## config.mk

```make
export PLATFORM = ihp-sg13g2
export DESIGN_NAME = mult_host
export DESIGN_NICKNAME = d
export VERILOG_FILES = /design/src/rtl/mult_host_pkg.sv /design/src/rtl/mult_host_op_buffer.sv /design/src/rtl/mult_host.sv
export SDC_FILE = /design/constraint.sdc
export NUM_CORES = 2
export LEC_CHECK = 0
export BUFFER_PORTS_ARGS = -buffer_cell sg13g2_buf_2
export CAP_MARGIN = 20
export CELL_PAD_IN_SITES_DETAIL_PLACEMENT = 0
export CELL_PAD_IN_SITES_GLOBAL_PLACEMENT = 1
export CORE_UTILIZATION = 54
export CTS_CLUSTER_SIZE = 8
export DETAILED_ROUTE_END_ITERATION = 7
export PLACE_DENSITY_LB_ADDON = 0.1
export SLEW_MARGIN = 20
export SYNTH_ARGS = -nofsm -noshare
export SYNTH_HDL_FRONTEND = slang
export SYNTH_SLANG_ARGS = --single-unit
```

## constraint.sdc

```tcl
create_clock -name clk -period 3.6 [get_ports clk]
set_clock_uncertainty 0.05 [all_clocks]
set_input_delay 0.36 -clock clk [delete_from_list [all_inputs] [get_ports clk]]
set_output_delay 0.36 -clock clk [all_outputs]
set_load 0.02 [all_outputs]
```

## src/rtl/mult_host_pkg.sv

```systemverilog
// Shared types and constants for the multiplier host controller.
package mult_host_pkg;

  localparam int unsigned LOGDEPTH_DEFAULT = 6;
  localparam int unsigned DEPTH            = 1 << LOGDEPTH_DEFAULT;

  typedef enum logic [2:0] {
    FILL      = 3'd0,
    STREAM    = 3'd1,
    WAIT_FULL = 3'd2,
    REQ       = 3'd3,
    COLLECT   = 3'd4
  } host_state_t;

  function automatic int unsigned depth_of(input int unsigned logdepth);
    return 1 << logdepth;
  endfunction

endpackage

```

## src/rtl/mult_host_op_buffer.sv

```systemverilog
// Operand-pair register file: one write port, one registered read port.
module op_buffer
  import mult_host_pkg::*;
#(
  parameter int unsigned ADDRW = 6,
  parameter int unsigned DATAW = 32
) (
  input  logic             clk,
  input  logic             rst,
  input  logic             wr_en,
  input  logic [ADDRW-1:0] waddr,
  input  logic [DATAW-1:0] wdata,
  input  logic             rd_en,
  input  logic [ADDRW-1:0] raddr,
  output logic [DATAW-1:0] rdata
);

  logic [DATAW-1:0] mem [depth_of(ADDRW)];

  always_ff @(posedge clk) begin
    if (wr_en) mem[waddr] <= wdata;
  end

  // Read data returns to zero when idle so it can drive the multiplier operands directly.
  always_ff @(posedge clk or posedge rst) begin
    if (rst)        rdata <= '0;
    else if (rd_en) rdata <= mem[raddr];
    else            rdata <= '0;
  end

endmodule

```

## src/rtl/mult_host.sv

```systemverilog
// Host controller: buffers operand pairs, streams them to the multiplier,
// then collects the read-back products and their block sum.
module mult_host
  import mult_host_pkg::*;
#(
  parameter int unsigned LOGDEPTH = LOGDEPTH_DEFAULT,
  parameter int unsigned WIDTH    = 32,
  parameter int unsigned OPW      = 16,
  parameter int unsigned TIMEOUT  = 255
) (
  input  logic                      clk,
  input  logic                      rst,
  input  logic                      op_valid,
  output logic                      op_ready,
  input  logic [OPW-1:0]            op_a,
  input  logic [OPW-1:0]            op_b,
  output logic                      EN_mult,
  output logic [OPW-1:0]            mult_input0,
  output logic [OPW-1:0]            mult_input1,
  input  logic                      RDY_mult,
  output logic                      EN_blockRead,
  input  logic                      VALID_memVal,
  input  logic [WIDTH-1:0]          memVal_data,
  output logic                      res_valid,
  output logic [WIDTH-1:0]          res_data,
  output logic [LOGDEPTH-1:0]       res_index,
  output logic                      res_last,
  output logic                      sum_valid,
  output logic [WIDTH+LOGDEPTH-1:0] block_sum,
  output logic                      err_timeout
);

  localparam int unsigned     TW       = $clog2(TIMEOUT + 1);
  localparam logic [LOGDEPTH:0] FULL   = {1'b1, {LOGDEPTH{1'b0}}};
  localparam logic [TW-1:0]   IDLE_MAX = TW'(TIMEOUT - 1);

  host_state_t         state, state_d;
  logic [LOGDEPTH:0]   cnt, cnt_d;
  logic [TW-1:0]       idle, idle_d;
  logic                wr_en, rd_en, start_d, req_d, beat, finish_d, tmo_d;
  logic [LOGDEPTH-1:0] raddr;
  logic [2*OPW-1:0]    rdata;

  assign op_ready    = !rst && (state == FILL) && (cnt < FULL);
  assign mult_input0 = rdata[OPW-1:0];
  assign mult_input1 = rdata[2*OPW-1:OPW];

  op_buffer #(.ADDRW(LOGDEPTH), .DATAW(2*OPW)) u_buf (
    .clk   (clk),
    .rst   (rst),
    .wr_en (wr_en),
    .waddr (cnt[LOGDEPTH-1:0]),
    .wdata ({op_b, op_a}),
    .rd_en (rd_en),
    .raddr (raddr),
    .rdata (rdata)
  );

  always_ff @(posedge clk or posedge rst) begin
    if (rst) begin
      state <= FILL;
      cnt   <= '0;
      idle  <= '0;
    end else begin
      state <= state_d;
      cnt   <= cnt_d;
      idle  <= idle_d;
    end
  end

  // Reads are issued one cycle ahead so pair k appears in STREAM cycle k.
  always_comb begin
    state_d  = state;
    cnt_d    = cnt;
    idle_d   = idle;
    wr_en    = 1'b0;
    rd_en    = 1'b0;
    raddr    = '0;
    start_d  = 1'b0;
    req_d    = 1'b0;
    beat     = 1'b0;
    finish_d = 1'b0;
    tmo_d    = 1'b0;
    case (state)
      FILL: begin
        if (cnt == FULL) begin
          if (RDY_mult) begin
            state_d = STREAM;
            cnt_d   = '0;
            rd_en   = 1'b1;
            start_d = 1'b1;
          end
        end else if (op_valid) begin
          wr_en = 1'b1;
          cnt_d = cnt + 1'b1;
        end
      end
      STREAM: begin
        if (&cnt[LOGDEPTH-1:0]) begin
          state_d = WAIT_FULL;
          cnt_d   = '0;
        end else begin
          rd_en = 1'b1;
          raddr = cnt[LOGDEPTH-1:0] + LOGDEPTH'(1);
          cnt_d = cnt + 1'b1;
        end
      end
      WAIT_FULL: begin
        if (!RDY_mult) begin
          state_d = REQ;
          req_d   = 1'b1;
        end
      end
      REQ: begin
        state_d = COLLECT;
        cnt_d   = '0;
        idle_d  = '0;
      end
      COLLECT: begin
        if (cnt == FULL) begin
          finish_d = 1'b1;
          state_d  = FILL;
          cnt_d    = '0;
        end else if (VALID_memVal) begin
          beat   = 1'b1;
          cnt_d  = cnt + 1'b1;
          idle_d = '0;
        end else if (idle == IDLE_MAX) begin
          tmo_d    = 1'b1;
          finish_d = 1'b1;
          state_d  = FILL;
          cnt_d    = '0;
        end else begin
          idle_d = idle + 1'b1;
        end
      end
      default: begin
        state_d = FILL;
        cnt_d   = '0;
      end
    endcase
  end

  always_ff @(posedge clk or posedge rst) begin
    if (rst) begin
      EN_mult      <= 1'b0;
      EN_blockRead <= 1'b0;
      res_valid    <= 1'b0;
      res_data     <= '0;
      res_index    <= '0;
      res_last     <= 1'b0;
      sum_valid    <= 1'b0;
      block_sum    <= '0;
      err_timeout  <= 1'b0;
    end else begin
      EN_mult      <= start_d;
      EN_blockRead <= req_d;
      res_valid    <= beat;
      res_last     <= beat && (&cnt[LOGDEPTH-1:0]);
      sum_valid    <= finish_d;
      if (beat) begin
        res_data  <= memVal_data;
        res_index <= cnt[LOGDEPTH-1:0];
      end
      if (state == REQ)
        block_sum <= '0;
      else if (beat)
        block_sum <= block_sum + {{LOGDEPTH{1'b0}}, memVal_data};
      if (tmo_d) err_timeout <= 1'b1;
    end
  end

endmodule

```

## ihp-sg13g2_excerpts/config.mk

```make
# Excerpt of ihp-sg13g2/config.mk
# The design's config.mk overrides what is set with ?=.
export DONT_USE_CELLS += \
sg13g2_lgcp_1 \
sg13g2_sighold \
sg13g2_slgcp_1 \
sg13g2_dfrbp_2
export MIN_ROUTING_LAYER    ?= Metal2
export MAX_ROUTING_LAYER    ?= Metal5
```

## ihp-sg13g2_excerpts/tech.lef

```lef
# Excerpt of ihp-sg13g2/lef/sg13g2_tech.lef
LAYER Metal1
  TYPE ROUTING ;
  DIRECTION HORIZONTAL ;
  PITCH 0.42 ;
  WIDTH 0.16 ;
END Metal1
LAYER Metal2
  TYPE ROUTING ;
  DIRECTION VERTICAL ;
  PITCH 0.48 ;
  WIDTH 0.20 ;
END Metal2
LAYER Metal3
  TYPE ROUTING ;
  DIRECTION HORIZONTAL ;
  PITCH 0.42 ;
  WIDTH 0.20 ;
END Metal3
LAYER Metal4
  TYPE ROUTING ;
  DIRECTION VERTICAL ;
  PITCH 0.48 ;
  WIDTH 0.20 ;
END Metal4
LAYER Metal5
  TYPE ROUTING ;
  DIRECTION HORIZONTAL ;
  PITCH 0.42 ;
  WIDTH 0.20 ;
END Metal5
# Excerpt of ihp-sg13g2/lef/sg13g2_stdcell.lef
SITE CoreSite
  CLASS CORE ;
  SIZE 0.48 BY 3.78 ;
END CoreSite
```

## ihp-sg13g2_excerpts/setRC.tcl

```tcl
# Excerpt of ihp-sg13g2/setRC.tcl
# kohm/um and pF/um, for estimates until the routed wires are extracted.
set_layer_rc -layer Metal2 -resistance 2.53519E-03 -capacitance 1.69121E-04
set_layer_rc -layer Metal3 -resistance 1.54329E-03 -capacitance 1.82832E-04
set_layer_rc -layer Metal4 -resistance 6.31424E-04 -capacitance 1.66454E-04
set_layer_rc -layer Metal5 -resistance 6.84051E-04 -capacitance 8.57431E-05
set_wire_rc -signal -resistance 2.07259E-03 -capacitance 1.73072E-04
set_wire_rc -clock -resistance 2.48603E-03 -capacitance 1.44812E-04
```

## ihp-sg13g2_excerpts/cells.lib

```liberty
/* Excerpt of the cell library that the flow read, with its values unchanged. Cells: for some kinds
   of gate, the type with the most instances after synthesis. It also covers part of the worst setup
   path after synthesis. Delay tables are given for some arcs of that path, cut to the rows and
   columns near its slews and loads. Of an arc's conditions, only those that set its delay on the
   path are kept. Everything else is left out. */
/* ihp-sg13g2/lib/sg13g2_stdcell_typ_1p20V_25C.lib */
library (sg13g2_stdcell_typ_1p20V_25C) {
  delay_model : table_lookup;
  capacitive_load_unit (1,pf);
  leakage_power_unit : "1pW";
  time_unit : "1ns";
  voltage_unit : "1V";
  input_threshold_pct_fall : 50;
  input_threshold_pct_rise : 50;
  nom_temperature : 25;
  nom_voltage : 1.2;
  output_threshold_pct_fall : 50;
  output_threshold_pct_rise : 50;
  slew_lower_threshold_pct_fall : 20;
  slew_lower_threshold_pct_rise : 20;
  slew_upper_threshold_pct_fall : 80;
  slew_upper_threshold_pct_rise : 80;
  operating_conditions (sg13g2_stdcell_typ_1p20V_25C) {
    process : 1;
    temperature : 25;
    voltage : 1.2;
  }
  lu_table_template (TIMING_DELAY_7x7ds1) {
    variable_1 : input_net_transition;
    variable_2 : total_output_net_capacitance;
  }
  cell (sg13g2_a21oi_2) {
    area : 14.5152;
    pin (Y) {
      direction : "output";
      function : "!((A1*A2)+B1)";
      max_capacitance : 0.6;
      timing () {
        related_pin : "A1";
        timing_sense : negative_unate;
        timing_type : combinational;
        cell_fall (TIMING_DELAY_7x7ds1) {
          index_1 ("0.0186, 0.0966");
          index_2 ("0.001, 0.0468");
          values ( \
            "0.0360945, 0.133629", \
            "0.0637239, 0.17566" \
          );
        }
      }
    }
    pin (A1) {
      direction : "input";
      capacitance : 0.00581304;
    }
    pin (A2) {
      direction : "input";
      capacitance : 0.00608028;
    }
    pin (B1) {
      direction : "input";
      capacitance : 0.00564011;
    }
  }
  cell (sg13g2_buf_1) {
    area : 7.2576;
    cell_leakage_power : 110.317;
    pin (X) {
      direction : "output";
      function : "A";
      max_capacitance : 0.3;
    }
    pin (A) {
      direction : "input";
      capacitance : 0.00226339;
    }
  }
  cell (sg13g2_dfrbpq_1) {
    area : 48.9888;
    cell_leakage_power : 510.516;
    pin (Q) {
      direction : "output";
      function : "IQ";
      max_capacitance : 0.3;
    }
    pin (CLK) {
      direction : "input";
      capacitance : 0.00276968;
    }
    pin (D) {
      direction : "input";
      capacitance : 0.00141962;
    }
    pin (RESET_B) {
      direction : "input";
      capacitance : 0.00508666;
    }
    ff (IQ,IQN) {
      clear : "RESET_B'";
      clocked_on : "CLK";
      next_state : "D";
    }
  }
  cell (sg13g2_mux2_1) {
    area : 18.144;
    cell_leakage_power : 246.339;
    pin (X) {
      direction : "output";
      function : "(!S*A0)+(S*A1)";
      max_capacitance : 0.3;
      timing () {
        related_pin : "S";
        timing_sense : negative_unate;
        timing_type : combinational;
        when : "(A0 * !A1)";
        cell_fall (TIMING_DELAY_7x7ds1) {
          index_1 ("0.0186, 0.0966, 0.174");
          index_2 ("0.001, 0.0234");
          values ( \
            "0.138607, 0.204684", \
            "0.171992, 0.237997", \
            "0.193266, 0.259153" \
          );
        }
      }
    }
    pin (A0) {
      direction : "input";
      capacitance : 0.00278055;
    }
    pin (A1) {
      direction : "input";
      capacitance : 0.00288461;
    }
    pin (S) {
      direction : "input";
      capacitance : 0.00505031;
    }
  }
  cell (sg13g2_nand4_1) {
    area : 10.8864;
    pin (Y) {
      direction : "output";
      function : "!(A*B*C*D)";
      max_capacitance : 0.3;
      timing () {
        related_pin : "B";
        timing_sense : negative_unate;
        timing_type : combinational;
        cell_rise (TIMING_DELAY_7x7ds1) {
          index_1 ("0.0186, 0.0966");
          index_2 ("0.001, 0.0234, 0.039");
          values ( \
            "0.0312434, 0.0946567, 0.137975", \
            "0.059887, 0.138172, 0.182566" \
          );
        }
      }
    }
    pin (A) {
      direction : "input";
      capacitance : 0.00287103;
    }
    pin (B) {
      direction : "input";
      capacitance : 0.00301034;
    }
    pin (C) {
      direction : "input";
      capacitance : 0.00302907;
    }
    pin (D) {
      direction : "input";
      capacitance : 0.00299934;
    }
  }
  cell (sg13g2_nor2_1) {
    area : 7.2576;
    cell_leakage_power : 82.9235;
    pin (Y) {
      direction : "output";
      function : "!(A+B)";
      max_capacitance : 0.3;
    }
    pin (A) {
      direction : "input";
      capacitance : 0.00304068;
    }
    pin (B) {
      direction : "input";
      capacitance : 0.00291906;
    }
  }
  cell (sg13g2_o21ai_1) {
    area : 9.072;
    cell_leakage_power : 126.64;
    pin (Y) {
      direction : "output";
      function : "!((A1+A2)*B1)";
      max_capacitance : 0.3;
      timing () {
        related_pin : "A2";
        timing_sense : negative_unate;
        timing_type : combinational;
        cell_rise (TIMING_DELAY_7x7ds1) {
          index_1 ("0.0186, 0.0966");
          index_2 ("0.001, 0.0234");
          values ( \
            "0.0584838, 0.216364", \
            "0.0878974, 0.251992" \
          );
        }
      }
    }
    pin (A1) {
      direction : "input";
      capacitance : 0.00337155;
    }
    pin (A2) {
      direction : "input";
      capacitance : 0.0033406;
    }
    pin (B1) {
      direction : "input";
      capacitance : 0.00320963;
    }
  }
}
```

; ---- Yosys cells after proc, flatten, opt, wreduce, memory -nomap -nowiden
; Memories as Yosys holds them, arrays and structs flattened.
; Index checks and enable logic that the tools add are counted.
[totals]
reg_bits = 132
memories = 1
input_bits = 69
ramBits = 2048
out_inout_bits = 115
[memory_table]
columns = name, words, width, read_ports, rd_ports_with_merged_regs, write_ports, line_no
row1 = u_buf.mem, 64, 32, 1, 0, 1, mult_host_op_buffer.sv:18  ; logic [DATAW-1:0] mem [depth_of(ADDRW)];
[classes]
n_bitwise = 1
eq_ne = 17
n_mux = 46
n_reduce_logical = 11
order_cmp = 1
addsub = 4
[op_table]
columns = operator, n
row1 = $mux W38, 2
row2 = $mux W7, 7
row3 = $add A38 B32 Y38, 1
row4 = $mux W32, 1
row5 = $pmux W7 S4, 1
row6 = $mux W8, 3
row7 = $mux W3, 7
row8 = $mux W1, 20
row9 = $pmux W8 S2, 1
row10 = $pmux W3 S5, 1
row11 = $mux W6, 2
row12 = $ne A3 B3 Y1 const B, 4
row13 = $reduce_and A6 Y1, 2
row14 = $add A8 B1 Y8 const B, 1
row15 = $eq A8 B8 Y1 const B, 1
row16 = $ne A2 B2 Y1 const B, 4
row17 = $add A7 B1 Y7 const B, 1
row18 = $eq A7 B7 Y1 const B, 1
row19 = $lt A7 B7 Y1 const B, 1
row20 = $add A6 B1 Y6 const B, 1
row21 = $eq A3 B2 Y1 const B, 2
row22 = $ne A4 B4 Y1 const B, 1
row23 = $reduce_and A4 Y1, 1
row24 = $reduce_bool A2 Y1, 2
row25 = 10 further kinds, 12

; ---- Depth between registers and ports, before layout
[depth]
word_depth = 5
depth_mapped = 19

; ---- Hierarchy
; Synthesis repeated with hierarchy kept, for this count alone.
[hier_totals]
cells_unflattened = 6930
area_unflattened_um2 = 189783.1
[modules_own_cells]
columns = module, instances, area_per_inst_um2, cells_per_inst, seq_area_each_um2
row1 = op_buffer, 1, 178211.5, 6155, 101896.7
row2 = mult_host, 1, 11571.5, 775, 4898.9

; ---- Worst setup path after synthesis
; No wires, ideal clock.
[synth_timing]
path_type = input port to flip-flop
start = in memVal_data[1]
end = reg block_sum[34]
cell_stages = 19
path_buffers = 8
arrival_ns = 2.036
setup_slack_ns = 1.393
cell_sequence = buf_4 -> a22oi_1 -> o21ai_1 -> buf_4 -> o21ai_1 -> buf_2 -> a21oi_2 -> buf_4 -> or2_1 -> buf_2 -> a221oi_1 -> buf_4 -> o21ai_1 -> nand4_1 -> buf_4 -> nand3_1 -> buf_4 -> a22oi_1 -> mux2_1
[synth_via]
elab_chain_len = 3
[synth_rtl]
columns = element, line_no
row1 = from (decl), mult_host.sv:23  ; input logic [WIDTH-1:0] memVal_data,
row2 = $add A38 B32 Y38, mult_host.sv:168  ; block_sum <= block_sum + {{LOGDEPTH{1'b0}}, memVal_data};
row3 = $mux W38, mult_host.sv:167  ; else if (beat)
row4 = $mux W38, mult_host.sv:165  ; if (state == REQ)
row5 = to (signal assigned), mult_host.sv:168
row6 = to (decl), mult_host.sv:29  ; output logic [WIDTH+LOGDEPTH-1:0] block_sum,
; No other way between the ends. The select of a mux whose other input is x is not followed.
; A chain may end at the register's enable or synchronous reset.

; ---- Final worst setup path
[layout_timing]
start = reg cnt[1]
end = reg u_buf.rdata[24]
[layout_via]
elab_chain_len = 5
[layout_rtl]
columns = element, line_no
row1 = from (decl), mult_host.sv:38  ; logic [LOGDEPTH:0] cnt, cnt_d;
row2 = from (signal assigned), mult_host.sv:66  ; cnt <= cnt_d;
row3 = $add A6 B1 Y6 / $reduce_and A6 Y1 (equally long branches), "mult_host.sv:104, mult_host.sv:99"
row4 = $mux W6, mult_host.sv:99  ; if (&cnt[LOGDEPTH-1:0]) begin
row5 = $mux W6, mult_host.sv:84  ; case (state)
row6 = $mem_v2 Z64 W32, -
row7 = $mux W32 *, mult_host_op_buffer.sv:27  ; else if (rd_en) rdata <= mem[raddr];
row8 = to (signal assigned), mult_host_op_buffer.sv:27
row9 = to (decl), mult_host_op_buffer.sv:15  ; output logic [DATAW-1:0] rdata
; Mark *: on every way between the ends. The rest lies on a longest branch, timed or not.

; ---- Cells and area after synthesis, for the excerpt's cell types
[synth_cells_by_type]
columns = lib_cell, n, total_area_um2
row1 = dfrbpq_1, 2180, 106795.6
row2 = mux2_1, 2110, 38283.8
row3 = buf_1, 606, 4398.1
row4 = o21ai_1, 397, 3601.6
row5 = nor2_1, 335, 2431.3
row6 = nand4_1, 19, 206.8
row7 = a21oi_2, 4, 58.1
row8 = types not in the excerpt (32), 2109, 34100.6
row9 = all cells, 7760, 189875.9

; ---- Worst setup path after synthesis, arc by arc
; No wires, ideal clock.
[synth_launch]
path_type = input port to flip-flop
input_arrival_ns = 0.3600
[synth_path_arcs]
columns = lib_cell, pins, edges, in_slew_ns, fanout, load_cap_pF, arc_delay_ns, t_out_ns
row1 = buf_4, A -> X, fall -> fall, 0.0000, 5, 0.0198, 0.0665, 0.4265
row2 = a22oi_1, A2 -> Y, fall -> rise, 0.0295, 1, 0.0033, 0.0791, 0.5056
row3 = o21ai_1, B1 -> Y, rise -> fall, 0.0692, 1, 0.0036, 0.0562, 0.5618
row4 = buf_4, A -> X, fall -> fall, 0.0462, 5, 0.0143, 0.0850, 0.6467
row5 = o21ai_1, A2 -> Y, fall -> rise, 0.0270, 1, 0.0027, 0.0734, 0.7201
row6 = buf_2, A -> X, rise -> rise, 0.0648, 3, 0.0146, 0.0993, 0.8194
row7 = a21oi_2, A1 -> Y, rise -> fall, 0.0430, 1, 0.0036, 0.0504, 0.8698
row8 = buf_4, A -> X, fall -> fall, 0.0370, 6, 0.0184, 0.0834, 0.9532
row9 = or2_1, A -> X, fall -> fall, 0.0296, 1, 0.0026, 0.1014, 1.0547
row10 = buf_2, A -> X, fall -> fall, 0.0276, 4, 0.0143, 0.0832, 1.1378
row11 = a221oi_1, A1 -> Y, fall -> rise, 0.0353, 1, 0.0039, 0.1385, 1.2764
row12 = buf_4, A -> X, rise -> rise, 0.1177, 3, 0.0089, 0.1272, 1.4036
row13 = o21ai_1, A2 -> Y, rise -> fall, 0.0311, 2, 0.0055, 0.0622, 1.4657
row14 = nand4_1, B -> Y, fall -> rise, 0.0543, 1, 0.0039, 0.0533, 1.5191
row15 = buf_4, A -> X, rise -> rise, 0.0513, 5, 0.0181, 0.1024, 1.6214
row16 = nand3_1, C -> Y, rise -> fall, 0.0366, 1, 0.0036, 0.0786, 1.7001
row17 = buf_4, A -> X, fall -> fall, 0.0576, 5, 0.0147, 0.0907, 1.7908
row18 = a22oi_1, B2 -> Y, fall -> rise, 0.0276, 1, 0.0051, 0.0765, 1.8672
row19 = mux2_1, S -> X, rise -> fall, 0.0854, 1, 0.0014, 0.1685, 2.0357
[synth_path_end]
arrival_ns = 2.0357
required_ns = 3.4283
setup_slack_ns = 1.3925

==> run_results.csv <==
group,metric,value,unit
power_and_ir_drop,p_int,63.5,mW
power_and_ir_drop,seq_power_share,53.8,%
hold_path,whs_endpoint,"u_buf.mem[25][3]$_DFFE_PP_",
worst_setup_path,cp_data_required_time,3.87,ns
worst_setup_path,critPathArrivalTime,3.43,ns
placed_design,dpl.hpwl,328,mm
die,taps,0,
cts,cts.htree.levels,6,
sta,post-route-period-util,87.8,%
global_route,grtUsageTotal,13.7,%
sta,finalCriticalPeriod,3.16,ns
power_and_ir_drop,leakage,9300,nW
cts,clk_pin_slew,0.03,ns
layout,final_common_cell,"dfrbpq_1",
yosys,netlist_area,190000,um^2
hold_path,hp-class,"in2reg",
layout,finish.utilization,65.0,%
cts,clk_latency,0.47,ns
routing,wl_per_cell,40.5,um
placed_design,place_congestion,0.478,
routing,drc,0,
global_route,antenna_found_initial,7,
worst_setup_path,worstReg2RegEnd,"u_buf.rdata[24]$_DFF_PP0_",
sta,grt_setup_unrepaired,"false",
sta,fmax,0.317,GHz
routing,routed_wl,432,mm
routing,via_per_inst,6.31,
worst_setup_path,r2r_slack,0.44,ns
die,rows,156,
hold_path,worstHoldStart,"op_a[3]",
sta,worst_slew_pin_slew,1.05,ns
sta,fin_tns_setup,0,ns
worst_setup_path,setup.worst_path.start_class,"flop",
cts,cts.sinks,2180,
yosys,synthDistinctLibCells,39,
flow_run,drv_cap,0,
routing,drtIter0Drc,3562,
hold_path,min_path_cells,2,
layout,drive_gt1_share,7.92,%
layout,final_cell_mix,"dfrbpq_1 (2180), mux2_1 (2110), tiehi (2048), buf_1 (958), mux4_1 (481)",
yosys,ys_warn_count,1,
die,start_util,54.4,%
status,violations,"fanout limit",
placed_design,io_buffers,183,
power_and_ir_drop,p_switching,15.8,mW
cts,tritoncts,"built",
die,die_w,628,um
cts,cts-root-buf,"buf_16",
worst_setup_path,critPathKind,"reg2reg",
cts,ctsResizeCount,0,
routing,postRouteAntennaNets,0,
sta,slew_headroom,58.0,%
die,coreArea,349000,um^2
yosys,synth_cells,7760,
routing,num_vias,67300,
power_and_ir_drop,power.total,79.4,mW
worst_setup_path,reg2reg_depth,13,
power_and_ir_drop,p_sw_share,20.0,%
worst_setup_path,r2r_start,"cnt[1]$_DFFE_PP0P_",
power_and_ir_drop,powerDensity,350,nW/um^2
layout,area_delta_synth_final,19.5,%
status,status,"complete, but fails checks",
routing,first_pass_iters,5,
die,dieArea,394000,um^2
power_and_ir_drop,combPwrFrac,15.9,%
yosys,seq_area_frac_synth,56.2,%
sta,drv_fanout,2,
yosys,synth_seq_cells,2180,
power_and_ir_drop,pwr-share-clk,30.3,%
sta,finalMaxSlewViolations,0,
worst_setup_path,cp_max_fo,8,
die,die_h,628,um
layout,nets,10700,
global_route,grt_max_degree,17,
global_route,grt_pass1_vias,72000,
die,ios,184,
cts,cts_buffer_depth,4,
sta,hold_viol,0,
cts,cts_buffers,354,
global_route,grt_pass1_wl,617,mm
global_route,grt_overflow,0,
power_and_ir_drop,ir_drop,10100,uV
sta,setup-violations-final,0,
yosys,avgSynthCellArea,24.5,um^2
worst_setup_path,end_kind,"flop",
-- sequential cells by signal, indices dropped and copies added, names as in the netlist --
signal and cells:
block_sum 38, sum_valid 1, cnt 7, EN_blockRead 1, res_data 32, res_index 6
EN_mult 1, u_buf.rdata 32, idle 8, err_timeout 1, state 3, res_valid 1
res_last 1, u_buf.mem 2048
-- layer usage --
metal   up-vias  GRT usage (%)  wire (um)
Metal4       49          0.339      10800
Metal2    32300           31.6     219000
Metal5        -         0.0707        927
Metal1    33700              -          -
Metal3     1253           23.5     202000
-- worst max path at each step --
stage / from / end / cells after the start
after detailed placement: cnt[1]$_DFFE_PP0P_ / u_buf.rdata[31]$_DFF_PP0_ / 11
after global routing: cnt[1]$_DFFE_PP0P_ / u_buf.rdata[6]$_DFF_PP0_ / 15
final: cnt[1]$_DFFE_PP0P_ / u_buf.rdata[24]$_DFF_PP0_ / 13
after CTS: cnt[1]$_DFFE_PP0P_ / u_buf.rdata[14]$_DFF_PP0_ / 14
after global placement: cnt[1]$_DFFE_PP0P_ / u_buf.rdata[31]$_DFF_PP0_ / 11
after floorplan: rst / EN_blockRead$_DFF_PP0_ / 1
-- area by class of cell --
type,instances,area (um^2)
clock buffer,401,18200
antenna,1,5.44
clock inverter,1,10.9
multi-input combinational,4555,74700
tie,2048,14900
sequential,2180,107000
fill,15600,122000
inverter,62,339
timing repair buffer,1430,12000
-- metrics by stage --
step | std cells | setup WS [ns] | area [um^2] | hold slack, ns
CTS | 10700 | 0.482 | 227000 | 0.00206
floorplan | 9807 | 0.726 | 205000 | 0.222
global placement | 10200 | 0.505 | 208000 | 0.226
global route | 10700 | 0.284 | 227000 | 0.00220
finish | 10700 | 0.441 | 227000 | 0.149
detailed placement | 10200 | 0.470 | 208000 | 0.229
-- power groups by stage --
stage | sequential [mW] | clock [mW] | combinational, mW
after floorplan | 42.1 | 0 | 9.37
after detailed placement | 43.0 | 0 | 12.3
after global placement | 42.8 | 0 | 12.2
after global routing | 43.1 | 25.0 | 13.7
after CTS | 42.7 | 24.1 | 12.5
final | 42.7 | 24.1 | 12.6
-- cell usage after synthesis --
cell type | n | area share [%]
a221oi_1 | 15 | 0.11
inv_2 | 1 | 0.0038
or3_1 | 116 | 0.78
buf_2 | 300 | 1.4
a22oi_1 | 29 | 0.17
xnor2_1 | 21 | 0.16
a21oi_2 | 4 | 0.031
tiehi | 1 | 0.0038
nand2b_1 | 321 | 1.5
dfrbpq_1 | 2180 | 56
buf_16 | 3 | 0.072
mux2_1 | 2110 | 20
a21o_1 | 16 | 0.11
nand4_1 | 19 | 0.11
and2_1 | 27 | 0.13
or2_1 | 17 | 0.081
and2_2 | 1 | 0.0057
nor2b_1 | 40 | 0.19
nand2_2 | 2 | 0.011
nor3_2 | 4 | 0.034
nand3_1 | 55 | 0.26
inv_1 | 61 | 0.17
buf_4 | 48 | 0.37
mux4_1 | 481 | 9.7
xor2_1 | 21 | 0.16
buf_8 | 5 | 0.062
and3_1 | 6 | 0.040
nand2_1 | 137 | 0.52
nand3b_1 | 18 | 0.12
or4_1 | 1 | 0.0076
nor4_2 | 2 | 0.023
buf_1 | 606 | 2.3
nor4_1 | 9 | 0.052
and4_1 | 4 | 0.031
nor3_1 | 276 | 1.3
nor2_2 | 2 | 0.011
o21ai_1 | 397 | 1.9
nor2_1 | 335 | 1.3
a21oi_1 | 69 | 0.33
-- worst max-delay path, stage by stage (launching register included) --
cell	delay, ns
dfrbpq_1	0.25
nand2_1	0.12
buf_1	0.16
xnor2_1	0.52
buf_1	0.30
buf_1	0.24
buf_1	0.25
buf_1	0.23
nor3_1	0.07
or3_1	0.13
o21ai_1	0.04
mux4_1	0.31
mux4_1	0.22
nor2b_1	0.10
-- cell families (layout without fill, tap and decap cells) --
logic type	count (synthesis)	in the layout	share of synthesized area, %
XOR/XNOR	42	42	0.321
buffers and inverters	1024	1894	4.43
AO/OA/AOI/OAI	530	530	2.64
AND/OR/NAND/NOR	1392	1392	6.54
flip-flops	2180	2180	56.2
multiplexers	2591	2591	29.8
other	1	2049	0.00382
-- repair_timing --
action | 4_1_cts | 5_1_grt
setup buffers | 0 | 0
endpoints found under the hold margin | 79 | 0
setup endpoints to repair | 0 | 0
hold buffers | 44 | 0
Note: power is estimated with default switching activity, not from simulation.
